<file path="config.mk">
export PLATFORM = ihp-sg13g2
export DESIGN_NAME = instr_feeder
export DESIGN_NICKNAME = d
export VERILOG_FILES = /design/src/rtl/instr_feeder.sv
export SDC_FILE = /design/constraint.sdc
export NUM_CORES = 1
export LEC_CHECK = 0
export BUFFER_PORTS_ARGS = -buffer_cell sg13g2_buf_4
export CORE_MARGIN = 20
export CORE_UTILIZATION = 45
export CTS_CLUSTER_DIAMETER = 30
export DETAILED_ROUTE_END_ITERATION = 12
export MAX_ROUTING_LAYER = Metal4
export PLACE_DENSITY = 0.74
export SLEW_MARGIN = 20
export SYNTH_ARGS = -nofsm -noshare
export SYNTH_HDL_FRONTEND = slang
export SYNTH_SLANG_ARGS = --single-unit
</file>
<file path="constraint.sdc">
create_clock -name Clock -period 1.49 [get_ports Clock]
set_input_delay 0 -clock Clock [delete_from_list [all_inputs] [get_ports Clock]]
set_output_delay 0 -clock Clock [all_outputs]
set_load 0.005 [all_outputs]
</file>
<file path="src/rtl/instr_feeder.sv">
// ============================================================================
// Module   : instr_feeder
// Purpose  : Program sequencer feeding a processor's DIN/Run port from a small
//            loadable RAM, honouring Done and a three-cycle watchdog.
// Revision : 1.0
// ============================================================================
`default_nettype none

module instr_feeder #(
    parameter int AW = 5,
    parameter int CW = 16
) (
    input  logic          Clock,
    input  logic          Resetn,
    input  logic          LdEn,
    input  logic [AW-1:0] LdAddr,
    input  logic [8:0]    LdData,
    input  logic          Start,
    input  logic          Done,
    output logic          Run,
    output logic [8:0]    DIN,
    output logic          Busy,
    output logic          Halted,
    output logic          Illegal,
    output logic [AW-1:0] PC,
    output logic [CW-1:0] InstrCount
);

    localparam logic [2:0] c_OP_MVI  = 3'b001;
    localparam logic [2:0] c_OP_HALT = 3'b111;
    localparam logic [1:0] c_WAIT_LAST = 2'd2;

    typedef enum logic [1:0] {
        S_IDLE  = 2'd0,
        S_ISSUE = 2'd1,
        S_WAIT  = 2'd2,
        S_HALT  = 2'd3
    } state_t;

    state_t        r_state;
    state_t        w_state_nxt;
    logic [8:0]    r_mem [1<<AW];
    logic [2:0]    r_op;
    logic [1:0]    r_wcnt;
    logic [AW-1:0] r_pc;
    logic          r_illegal;
    logic [CW-1:0] r_count;

    logic [8:0]    w_word;
    logic          w_is_halt;
    logic          w_timeout;
    logic [CW-1:0] w_count_inc;

    assign w_word      = r_mem[r_pc];
    assign w_is_halt   = (w_word[8:6] == c_OP_HALT);
    // Third WAIT cycle ending without Done: illegal opcode or watchdog expiry
    assign w_timeout   = (r_wcnt == c_WAIT_LAST) && !Done;
    assign w_count_inc = (&r_count) ? r_count : r_count + CW'(1);

    assign Busy       = (r_state == S_ISSUE) || (r_state == S_WAIT);
    assign Halted     = (r_state == S_HALT);
    assign Illegal    = r_illegal;
    assign PC         = r_pc;
    assign InstrCount = r_count;

    always_ff @(posedge Clock) begin
        if (LdEn && !Busy) begin
            r_mem[LdAddr] <= LdData;
        end
    end

    always_comb begin
        w_state_nxt = r_state;
        Run         = 1'b0;
        DIN         = 9'd0;
        case (r_state)
            S_IDLE, S_HALT: begin
                if (Start) begin
                    w_state_nxt = S_ISSUE;
                end
            end
            S_ISSUE: begin
                if (w_is_halt) begin
                    w_state_nxt = S_HALT;
                end else begin
                    Run         = 1'b1;
                    DIN         = w_word;
                    w_state_nxt = S_WAIT;
                end
            end
            S_WAIT: begin
                // Holds the mvi immediate while the processor is in T1
                DIN = w_word;
                if (Done || w_timeout) begin
                    w_state_nxt = S_ISSUE;
                end
            end
            default: w_state_nxt = S_IDLE;
        endcase
    end

    always_ff @(posedge Clock or negedge Resetn) begin
        if (!Resetn) begin
            r_state   <= S_IDLE;
            r_op      <= 3'd0;
            r_wcnt    <= 2'd0;
            r_pc      <= '0;
            r_illegal <= 1'b0;
            r_count   <= '0;
        end else begin
            r_state <= w_state_nxt;
            case (r_state)
                S_IDLE, S_HALT: begin
                    if (Start) begin
                        r_pc      <= '0;
                        r_illegal <= 1'b0;
                        r_count   <= '0;
                    end
                end
                S_ISSUE: begin
                    if (!w_is_halt) begin
                        r_op   <= w_word[8:6];
                        r_pc   <= r_pc + AW'(1);
                        r_wcnt <= 2'd0;
                    end
                end
                S_WAIT: begin
                    r_wcnt <= r_wcnt + 2'd1;
                    if (Done) begin
                        r_count <= w_count_inc;
                        if (r_op == c_OP_MVI) begin
                            r_pc <= r_pc + AW'(1);
                        end
                    end else if (w_timeout) begin
                        r_illegal <= 1'b1;
                        r_count   <= w_count_inc;
                    end
                end
                default: ;
            endcase
        end
    end

endmodule

`default_nettype wire

</file>
==> results of run 1 <==
==> cell families after synthesis <==
family,Yosys count
other cells,1
flops,317
buf+inv,135
simple gates,204
mux,399
compound gates,75
==> flip-flops by register name, summed over array words and instances (netlist names) <==
register	flops
r_mem	288
InstrCount	16
PC	5
r_op	3
r_state	2
r_wcnt	2
Illegal	1
==> cell type report <==
class                           instances  area, um^2  share of cell area [%]
Clock inverter                         38         249                   0.651
Multi-Input combinational cell        678       11200                    29.4
Sequential cell                       317       15500                    40.7
Clock buffer                          127        5430                    14.2
Inverter                               21         120                   0.314
Timing Repair Buffer                  281        3510                    9.19
Tie cell                              288        2090                    5.47
==> where the power goes <==
part,internal (mW),switching [mW]
logic,4.90,2.95
registers,15.4,1.07
clock network,11.7,3.97
total,32.0,7.99
==> cell usage after synthesis <==
library cell	number
nor3_1	20
nand3b_1	2
a22oi_1	8
or2_1	3
nand2_1	26
or3_1	2
inv_1	20
nand2_2	2
nand2b_1	15
mux2_1	337
buf_1	72
a21oi_1	24
or4_1	1
buf_8	9
buf_4	5
and3_1	3
and2_1	9
mux4_1	62
buf_2	28
nor4_2	5
inv_2	1
tiehi	1
nand3_1	8
nor2b_1	18
nor2_1	73
nor4_1	12
a21o_1	4
o21ai_1	39
nor2_2	1
dfrbpq_1	317
nand4_1	4
==> worst reg2reg max path: cells and delay by family (launching register included) <==
kind,cells,stage delay [ns]
buffers and inverters,5,0.45
AO/OA/AOI/OAI,2,0.20
flip-flops,1,0.22
AND/OR/NAND/NOR,3,0.41
multiplexers,2,0.30
==> what timing repair did <==
item / CTS / global route
pin swaps: 17 / 21
gates resized for setup: 54 / 38
setup buffers: 11 / 12
endpoints found under the setup margin: 34 / 273
hold buffers: 14 / 0
hold endpoints to repair: 168 / 0
cloned: 0 / 0
==> through the flow <==
step | cells | worst slack (ns) | hold WS [ns] | instance area [um^2]
after floorplan | 1418 | 0.000252 | 0.0970 | 29800
after global placement | 1551 | -0.112 | 0.209 | 31500
after detailed placement | 1551 | -0.120 | 0.211 | 31500
after CTS | 1738 | -0.421 | 0.0364 | 37900
after global routing | 1750 | -0.596 | 0.0582 | 38200
final | 1750 | -0.462 | 0.0568 | 38200
==> per-layer routing <==
layer   GRT usage, %  up-vias
Metal5             -        -
Metal4         0.164        0
Metal3          13.4      202
Metal2          20.6     4878
Metal1             -     5268
==> layout by cell type, fill, tap and decap left out, types with 8 or more instances in the layout <==
cell type      synthesis  routed
nor2_1                73      60
inv_1                 20      39
tiehi                  1     288
and2_1                 9       9
a22oi_1                8       8
buf_8                  9      50
o21ai_1               39      39
dfrbpq_1             317     312
nor2b_1               18      17
inv_2                  1      17
nand3_1                8       8
buf_4                  5      59
buf_1                 72     125
dlygate4sd3_1          0      14
nor3_2                 0       8
buf_2                 28      41
a21oi_1               24      22
nor4_2                 5      15
mux4_1                62      62
nor3_1                20      12
buf_16                 0     119
mux2_1               337     337
nand2_1               26      23
nand2b_1              15      12
nor2_2                 1      14
==> worst max path at each step <==
stage               start         to  slack [ns]  depth (start not counted)
finish              PC[2]     DIN[7]       -0.46                         11
global placement    PC[0]      PC[0]       -0.11                          9
global route        PC[2]     DIN[7]       -0.60                         11
detailed placement  PC[2]      PC[4]       -0.12                          9
CTS                 PC[0]     DIN[7]       -0.42                         10
floorplan           PC[2]  r_wcnt[0]      0.0003                         11
==> impl_metrics.tcl, run 1 <==
set metrics [dict create \
    crit_type "reg -> out" \
    ctsLongestPathBuffers 3 \
    r2r-end "PC[0]" \
    ys_top_cells_by_area "dfrbpq_1 (56%), mux2_1 (22%), mux4_1 (8.5%)" \
    gp_congestion 0.613 \
    start_util_pct 46.2 \
    min_delay_path_depth 4 \
    grt_pass1_vias 11081 \
    r2r_cells 12 \
    htree_num_levels 4 \
    fp-row-count 64 \
    drc 0 \
    routed-wl-metal4_um 1230 \
    die_width_um 288 \
    end_kind "output pin" \
    netlist_area_um2 27700 \
    setup_violations 21 \
    violations "fanout limit, setup timing" \
    dp_hpwl_um 37900 \
    num-fill-cells 2542 \
    ant_nets 0 \
    status "finished, violations left" \
    synth.avg_cell_area_um2 24.5 \
    synth_mux_area_share_pct 30.6 \
    hp-start "LdAddr[3]" \
    grt_pass1_wl_um 81100 \
    io_pins 53 \
    arrival_ns 1.95 \
    cts_made_buffers 98 \
    worstPathCellList "buf_16 -> buf_4 -> mux2_1 -> o21ai_1 -> nor4_2 -> nor4_2 -> or3_1 -> a21oi_2 -> buf_2 -> nor2_1 -> buf_4" \
    cts_tree "done" \
    syn_inst 1131 \
    clock_latency_ns 0.41 \
    antenna_found_initial 0 \
    crit_path_max_incr_delay_ns 0.22 \
    synth_comb_area_leader "multiplexers" \
    worstMarginPinSlew_ns 0.391 \
    irDropWorstVdd_mv 19.9 \
    layout_min_cycle_time_ns 1.95 \
    fmax_ghz 0.512 \
    grt_use_total_pct 11.5 \
    synth_compound_area_share_pct 2.56 \
    drt_iter0_drc 476 \
    die-area_um2 83000 \
    grt_overflow_total 0 \
    clk_pin_slew_ns 0.02 \
    core_region_area_um2 59900 \
    drive_gt1_share_pct 19.5 \
    hold_violations 0 \
    synth-simple-area-share_pct 6.50 \
    io_buffers 52 \
    yosysTopAreaCellShare_pct 56.1 \
    drt_wl_total_um 53700 \
    tns_ns -5.59 \
    clock_sinks 317 \
    drv_fanout 1 \
    power.density_nw_per_um2 1050 \
    crit_required_ns 1.49 \
    yosysSeqAreaShare_pct 56.1 \
    hold_path_class "in -> reg" \
    path_max_fanout 8 \
    tap_cells 0 \
    dr.pass1.iters 5 \
    cpMaxStageDelayCell "dfrbpq_2" \
    top_layer "Metal4" \
    p_leak_nw 1750 \
    synth.largest_area_cell "dfrbpq_1" \
    avgViaCountPerCell 5.91 \
    via_count 10348 \
    diodes 0 \
    crit-reg2reg-launch "PC[2]" \
    metal3_length_um 23600 \
    grt_max_degree 17 \
    synth_warnings 1 \
    ff2ff_setup_slack_ns -0.21 \
    synth.distinct_cells 31 \
    wire_per_inst_um 30.7 \
    dieHeight_um 288 \
    rsz0062_at_grt "yes" \
    syn2layout_area_growth_pct 37.8 \
    period_share_pct 131 \
    critPathTopFamily "simple AND/OR/NAND/NOR gates" \
    critPathBufInv 4 \
    fin_ws_ns -0.462 \
    fin_util_pct 63.7 \
    finalMaxSlewViolations 0 \
    drt-metal2-wl_um 28900 \
    startpoint_type "flip-flop" \
    drv_cap 0 \
    slew_headroom_pct 84.4 \
    root_buffer "buf_8" \
    fin_nets 1704 \
    finalPower_mw 40.0 \
    min_to "r_mem[20][6]" \
    synth_seq_cells 317 \
    synth-xor-area-share_pct 0 \
    clock-skew-final_ns 0.0105 \
]
Note: power is estimated with default switching activity, not from simulation.
==> inputs of run 2 (changes only) <==
--- a/config.mk
+++ b/config.mk
@@ -11,7 +11,7 @@
 export CTS_CLUSTER_DIAMETER = 30
 export DETAILED_ROUTE_END_ITERATION = 12
 export MAX_ROUTING_LAYER = Metal4
-export PLACE_DENSITY = 0.74
+export PLACE_DENSITY = 0.63
 export SLEW_MARGIN = 20
 export SYNTH_ARGS = -nofsm -noshare
 export SYNTH_HDL_FRONTEND = slang
==> impl_metrics.tcl, run 2 (same netlist as run 1, synthesis figures left out) <==
set metrics [dict create \
    crit_path_max_incr_delay_ns 0.22 \
    status "finished, violations left" \
    antenna_found_initial 0 \
    clk_pin_slew_ns 0.02 \
    drt_iter0_drc 446 \
    grt_overflow_total 0 \
    dieHeight_um 288 \
    drt_wl_total_um 52700 \
    worstPathCellList "buf_8 -> buf_16 -> mux2_1 -> o21ai_1 -> nor4_2 -> buf_2 -> nor4_2 -> or3_1 -> a21oi_2 -> buf_2 -> nor2_2 -> buf_4" \
    ctsLongestPathBuffers 3 \
    cpMaxStageDelayCell "dfrbpq_2" \
    fin_nets 1718 \
    io_pins 53 \
    tap_cells 0 \
    p_leak_nw 1720 \
    grt_pass1_vias 11089 \
    p_sw_share_pct 20.0 \
    htree_num_levels 4 \
    dr.pass1.iters 4 \
    layout_min_cycle_time_ns 1.97 \
    via_count 9954 \
    drv_fanout 1 \
    mostFrequentLayoutCells "mux2_1 (337), dfrbpq_1 (314), tiehi (288)" \
    cts_made_buffers 110 \
    p_int_mw 31.6 \
    diodes 0 \
    clock_sinks 317 \
    io_buffers 52 \
    setup_violations 21 \
    fin_ws_ns -0.482 \
    crit_required_ns 1.49 \
    root_buffer "buf_8" \
    hold_violations 0 \
    rsz0062_at_grt "yes" \
    die_width_um 288 \
    p_switching_mw 7.88 \
    path_max_fanout 8 \
    fp-row-count 64 \
    tns_ns -6.34 \
    dp_hpwl_um 38200 \
    finalMaxSlewViolations 0 \
    regMostFlops "r_mem" \
    end_kind "output pin" \
    p_comb_share_pct 18.9 \
    grt_pass1_wl_um 80500 \
    worstMarginPinSlew_ns 0.435 \
    core_region_area_um2 59900 \
    gp_congestion 0.612 \
    avgViaCountPerCell 5.64 \
    grt_use_total_pct 11.4 \
    dpl_worst_slack_ns -0.234 \
    whs_ns 0.0914 \
    irDropWorstVdd_mv 16.2 \
    startpoint_type "flip-flop" \
    final_common_cell "mux2_1" \
    clock-skew-final_ns 0.00912 \
    die-area_um2 83000 \
    violations "fanout limit, setup timing" \
    wire_per_inst_um 29.8 \
    slew_headroom_pct 82.7 \
    largest_reg_flops 288 \
    clockPowerShare_pct 39.6 \
    arrival_ns 1.97 \
    seqPwrFrac_pct 41.5 \
    syn2layout_area_growth_pct 37.5 \
    start_util_pct 46.2 \
    ant_nets 0 \
    drive_gt1_share_pct 20.6 \
    power.density_nw_per_um2 1040 \
    cts_tree "done" \
    hold_path_class "in -> reg" \
    clock_latency_ns 0.41 \
    period_share_pct 132 \
    crit_type "reg -> out" \
    grt_max_degree 17 \
    drv_cap 0 \
    fmax_ghz 0.507 \
    drc 0 \
]
-- run 2: cell types whose count changed in the layout (fill, tap and decap cells not counted), moves of 3 or more --
cell / change
a21oi_1: -7
a21oi_2: +7
buf_16: -5
buf_4: +10
buf_8: -7
inv_2: +11
inv_4: +3
-- run 2: layout make-up --
| cell class | instances | area, um^2 |
|---|---|---|
| fillers | 2723 | 21800 |
| flip-flops and latches | 317 | 15500 |
| multi-input cells | 678 | 11300 |
| clock buffers | 124 | 5360 |
| repair buffers | 283 | 3330 |
| tie cells | 288 | 2090 |
| clock inverters | 53 | 367 |
| inverters | 21 | 120 |
-- run 2: critical path: cells and delay by family (launching register included) --
family / cells / cell delay, ns
mux: 1 / 0.16
compound gates: 2 / 0.22
buf+inv: 5 / 0.50
flops: 1 / 0.22
simple gates: 4 / 0.46
-- run 2: repair_timing --
| action | CTS | global route |
|---|---|---|
| hold buffers | 13 | 0 |
| endpoints found under the setup margin | 73 | 169 |
| gates resized for setup | 68 | 28 |
| hold endpoints to repair | 195 | 0 |
| setup buffers | 15 | 7 |
| gates cloned | 0 | 0 |
| pin swaps | 17 | 15 |
-- run 2: power by group through the flow --
stage / Clock (mW) / Sequential, mW / Combinational, mW
3_3_place_gp: 0 / 16.5 / 6.86
4_1_cts: 15.7 / 16.4 / 7.42
2_1_floorplan: 0 / 16.0 / 5.26
5_1_grt: 16.1 / 16.6 / 8.00
3_5_place_dp: 0 / 16.5 / 6.94
6_report: 15.6 / 16.4 / 7.47
-- run 2: final timing paths --
kind	cells past startpoint	end	slack, ns	startpoint
setup / recovery	12	DIN[0]	-0.48	PC[2]
hold / removal	5	r_mem[0][7]	0.09	LdAddr[3]
setup reg to reg	11	PC[2]	-0.23	PC[2]
hold reg to reg	2	r_op[1]	0.29	r_op[1]
max in group asynchronous	4	r_op[1]	0.91	Resetn
min in group asynchronous	2	InstrCount[8]	0.18	Resetn
-- run 2: through the flow --
stage	power (mW)	util (%)	instance area (um^2)	cells
finish	39.5	63.6	38100	1764
global route	40.7	63.6	38100	1764
CTS	39.5	63.3	37900	1762
detailed placement	23.4	52.6	31500	1563
global placement	23.3	52.6	31500	1563
floorplan	21.3	-	29800	1418
-- run 2: routing by layer --
metal   up-vias  wire length [um]  global-route usage [%]
Metal1     5294                 -                       -
Metal2     4569             27900                    19.6
Metal3       91             24200                    14.0
Metal4        0               543                       0
Metal5        -                 0                       -
==> inputs of run 3 (changes only) <==
--- a/config.mk
+++ b/config.mk
@@ -10,8 +10,10 @@
 export CORE_UTILIZATION = 45
 export CTS_CLUSTER_DIAMETER = 30
 export DETAILED_ROUTE_END_ITERATION = 12
+export GPL_ROUTABILITY_DRIVEN = 1
 export MAX_ROUTING_LAYER = Metal4
 export PLACE_DENSITY = 0.63
+export SETUP_SLACK_MARGIN = 0.3
 export SLEW_MARGIN = 20
 export SYNTH_ARGS = -nofsm -noshare
 export SYNTH_HDL_FRONTEND = slang
==> impl_metrics.tcl, run 3 (same netlist as run 1, synthesis figures left out) <==
set metrics [dict create \
    status "finished, violations left" \
    violations "fanout limit, setup timing" \
    fin_ws_ns -0.449 \
    fin_area_um2 39700 \
    fmax_ghz 0.516 \
    multi_input_area_um2 11500 \
    period_share_pct 130 \
    clk_pin_slew_ns 0.02 \
    drv_cap 0 \
    htree_num_levels 4 \
    largest_reg_flops 288 \
    start_util_pct 46.2 \
    worstMarginPinSlew_ns 0.422 \
    avgViaCountPerCell 5.63 \
    drc 0 \
    drv_fanout 1 \
    startpoint_type "flip-flop" \
    tap_cells 0 \
    fin_util_pct 66.2 \
    cts_made_buffers 113 \
    antenna_found_initial 0 \
    grt_pass1_wl_um 81000 \
    irDropWorstVdd_mv 11.0 \
    dpl_worst_slack_ns -0.214 \
    ant_nets 0 \
    root_buffer "buf_8" \
    io_pins 53 \
    io_buffers 52 \
    hold_path_class "in -> reg" \
    die_width_um 288 \
    crit_required_ns 1.49 \
    clock_latency_ns 0.40 \
    hold_violations 0 \
    regMostFlops "r_mem" \
    die-area_um2 83000 \
    via_count 10130 \
    drt_iter0_drc 451 \
    grt_pass1_vias 11207 \
    drive_gt1_share_pct 25.9 \
    diodes 0 \
    power.density_nw_per_um2 1010 \
    r2r_cells 13 \
    crit_type "reg -> out" \
    min_delay_path_depth 5 \
    dr.pass1.iters 4 \
    ctsLongestPathBuffers 3 \
    grt_max_degree 17 \
    syn2layout_area_growth_pct 43.2 \
    place_area_um2 31600 \
    regArea_um2 15500 \
    rsz0062_at_grt "yes" \
    fp-row-count 64 \
    layout_min_cycle_time_ns 1.94 \
    p_leak_nw 1670 \
    dieHeight_um 288 \
    num-fill-cells 2565 \
    arrival_ns 1.94 \
    clock-skew-final_ns 0.00712 \
    fin_nets 1752 \
    final_common_cell "mux2_1" \
    dp_hpwl_um 38400 \
    cts_tree "done" \
    grt_use_total_pct 11.4 \
    wire_per_inst_um 29.6 \
    path_max_fanout 6 \
    clock_sinks 317 \
    core_region_area_um2 59900 \
    grt_overflow_total 0 \
    mostFrequentLayoutCells "mux2_1 (337), dfrbpq_1 (310), tiehi (288)" \
    gp_congestion 0.601 \
    finalMaxSlewViolations 0 \
    drt_wl_total_um 53200 \
    slew_headroom_pct 83.2 \
    end_kind "output pin" \
    setup_violations 27 \
]
## run 3: changes by cell type in the layout (fill, tap and decap cells not counted), moves of 9 or more
| cell | change |
|---|---|
| a21oi_1 | -9 |
| nor2_1 | -24 |
| buf_1 | -20 |
| a21oi_2 | +9 |
| buf_8 | +68 |
| nor2_2 | +24 |
## run 3: area by class of cell
cell class | instances | share of cell area [%]
clock buffers | 132 | 14.0
clock inverters | 48 | 0.800
inverters | 21 | 0.311
multi-input cells | 678 | 29.0
flip-flops and latches | 317 | 39.2
tie cells | 288 | 5.27
repair buffers | 314 | 11.5
## run 3: worst paths after layout
path	startpoint	endpoint	slack (ns)
max	PC[2]	DIN[3]	-0.45
max in group asynchronous	Resetn	InstrCount[13]	0.99
max reg2reg	PC[2]	PC[4]	-0.23
min reg2reg	r_op[2]	r_op[2]	0.30
min in group asynchronous	Resetn	InstrCount[0]	0.19
min	LdAddr[0]	r_mem[3][8]	0.09
## run 3: metrics by stage
stage | cells | hold WS, ns | setup TNS (ns) | total power [mW]
after detailed placement | 1559 | 0.227 | -3.57 | 23.4
after floorplan | 1418 | 0.0970 | 0 | 21.4
after CTS | 1781 | 0.0386 | -5.30 | 40.1
after global routing | 1798 | 0.0635 | -12.13 | 41.5
final | 1798 | 0.0907 | -5.62 | 40.2
after global placement | 1559 | 0.227 | -3.20 | 23.4
## run 3: routing by layer
layer	wire, um	vias up	GRT usage [%]
Metal4	592	0	0.123
Metal5	0	-	-
Metal1	-	5378	-
Metal2	29200	4633	20.2
Metal3	23400	119	13.4
## run 3: what timing repair did
item                       4_1_cts  5_1_grt
setup buffers                   30       17
pin swaps                       26       28
hold endpoints to repair       188        0
hold buffers                    12        0
setup endpoints to repair      326      325
resized for setup              187       65
## run 3: where the power goes
group          switching (mW)  total (mW)  internal (mW)
Combinational            2.97        7.83           4.86
Clock                    4.06        16.0           11.9
Sequential               1.00        16.4           15.4
Total                    8.03        40.2           32.2
## run 3: critical path: stages, from the launching register on
cell,delay [ns]
dfrbpq_2,0.20
buf_4,0.12
buf_8,0.09
mux4_1,0.15
mux2_1,0.13
and3_1,0.11
nor4_2,0.18
or3_1,0.17
a21oi_2,0.09
buf_8,0.11
buf_1,0.07
nor2_2,0.04
buf_4,0.09
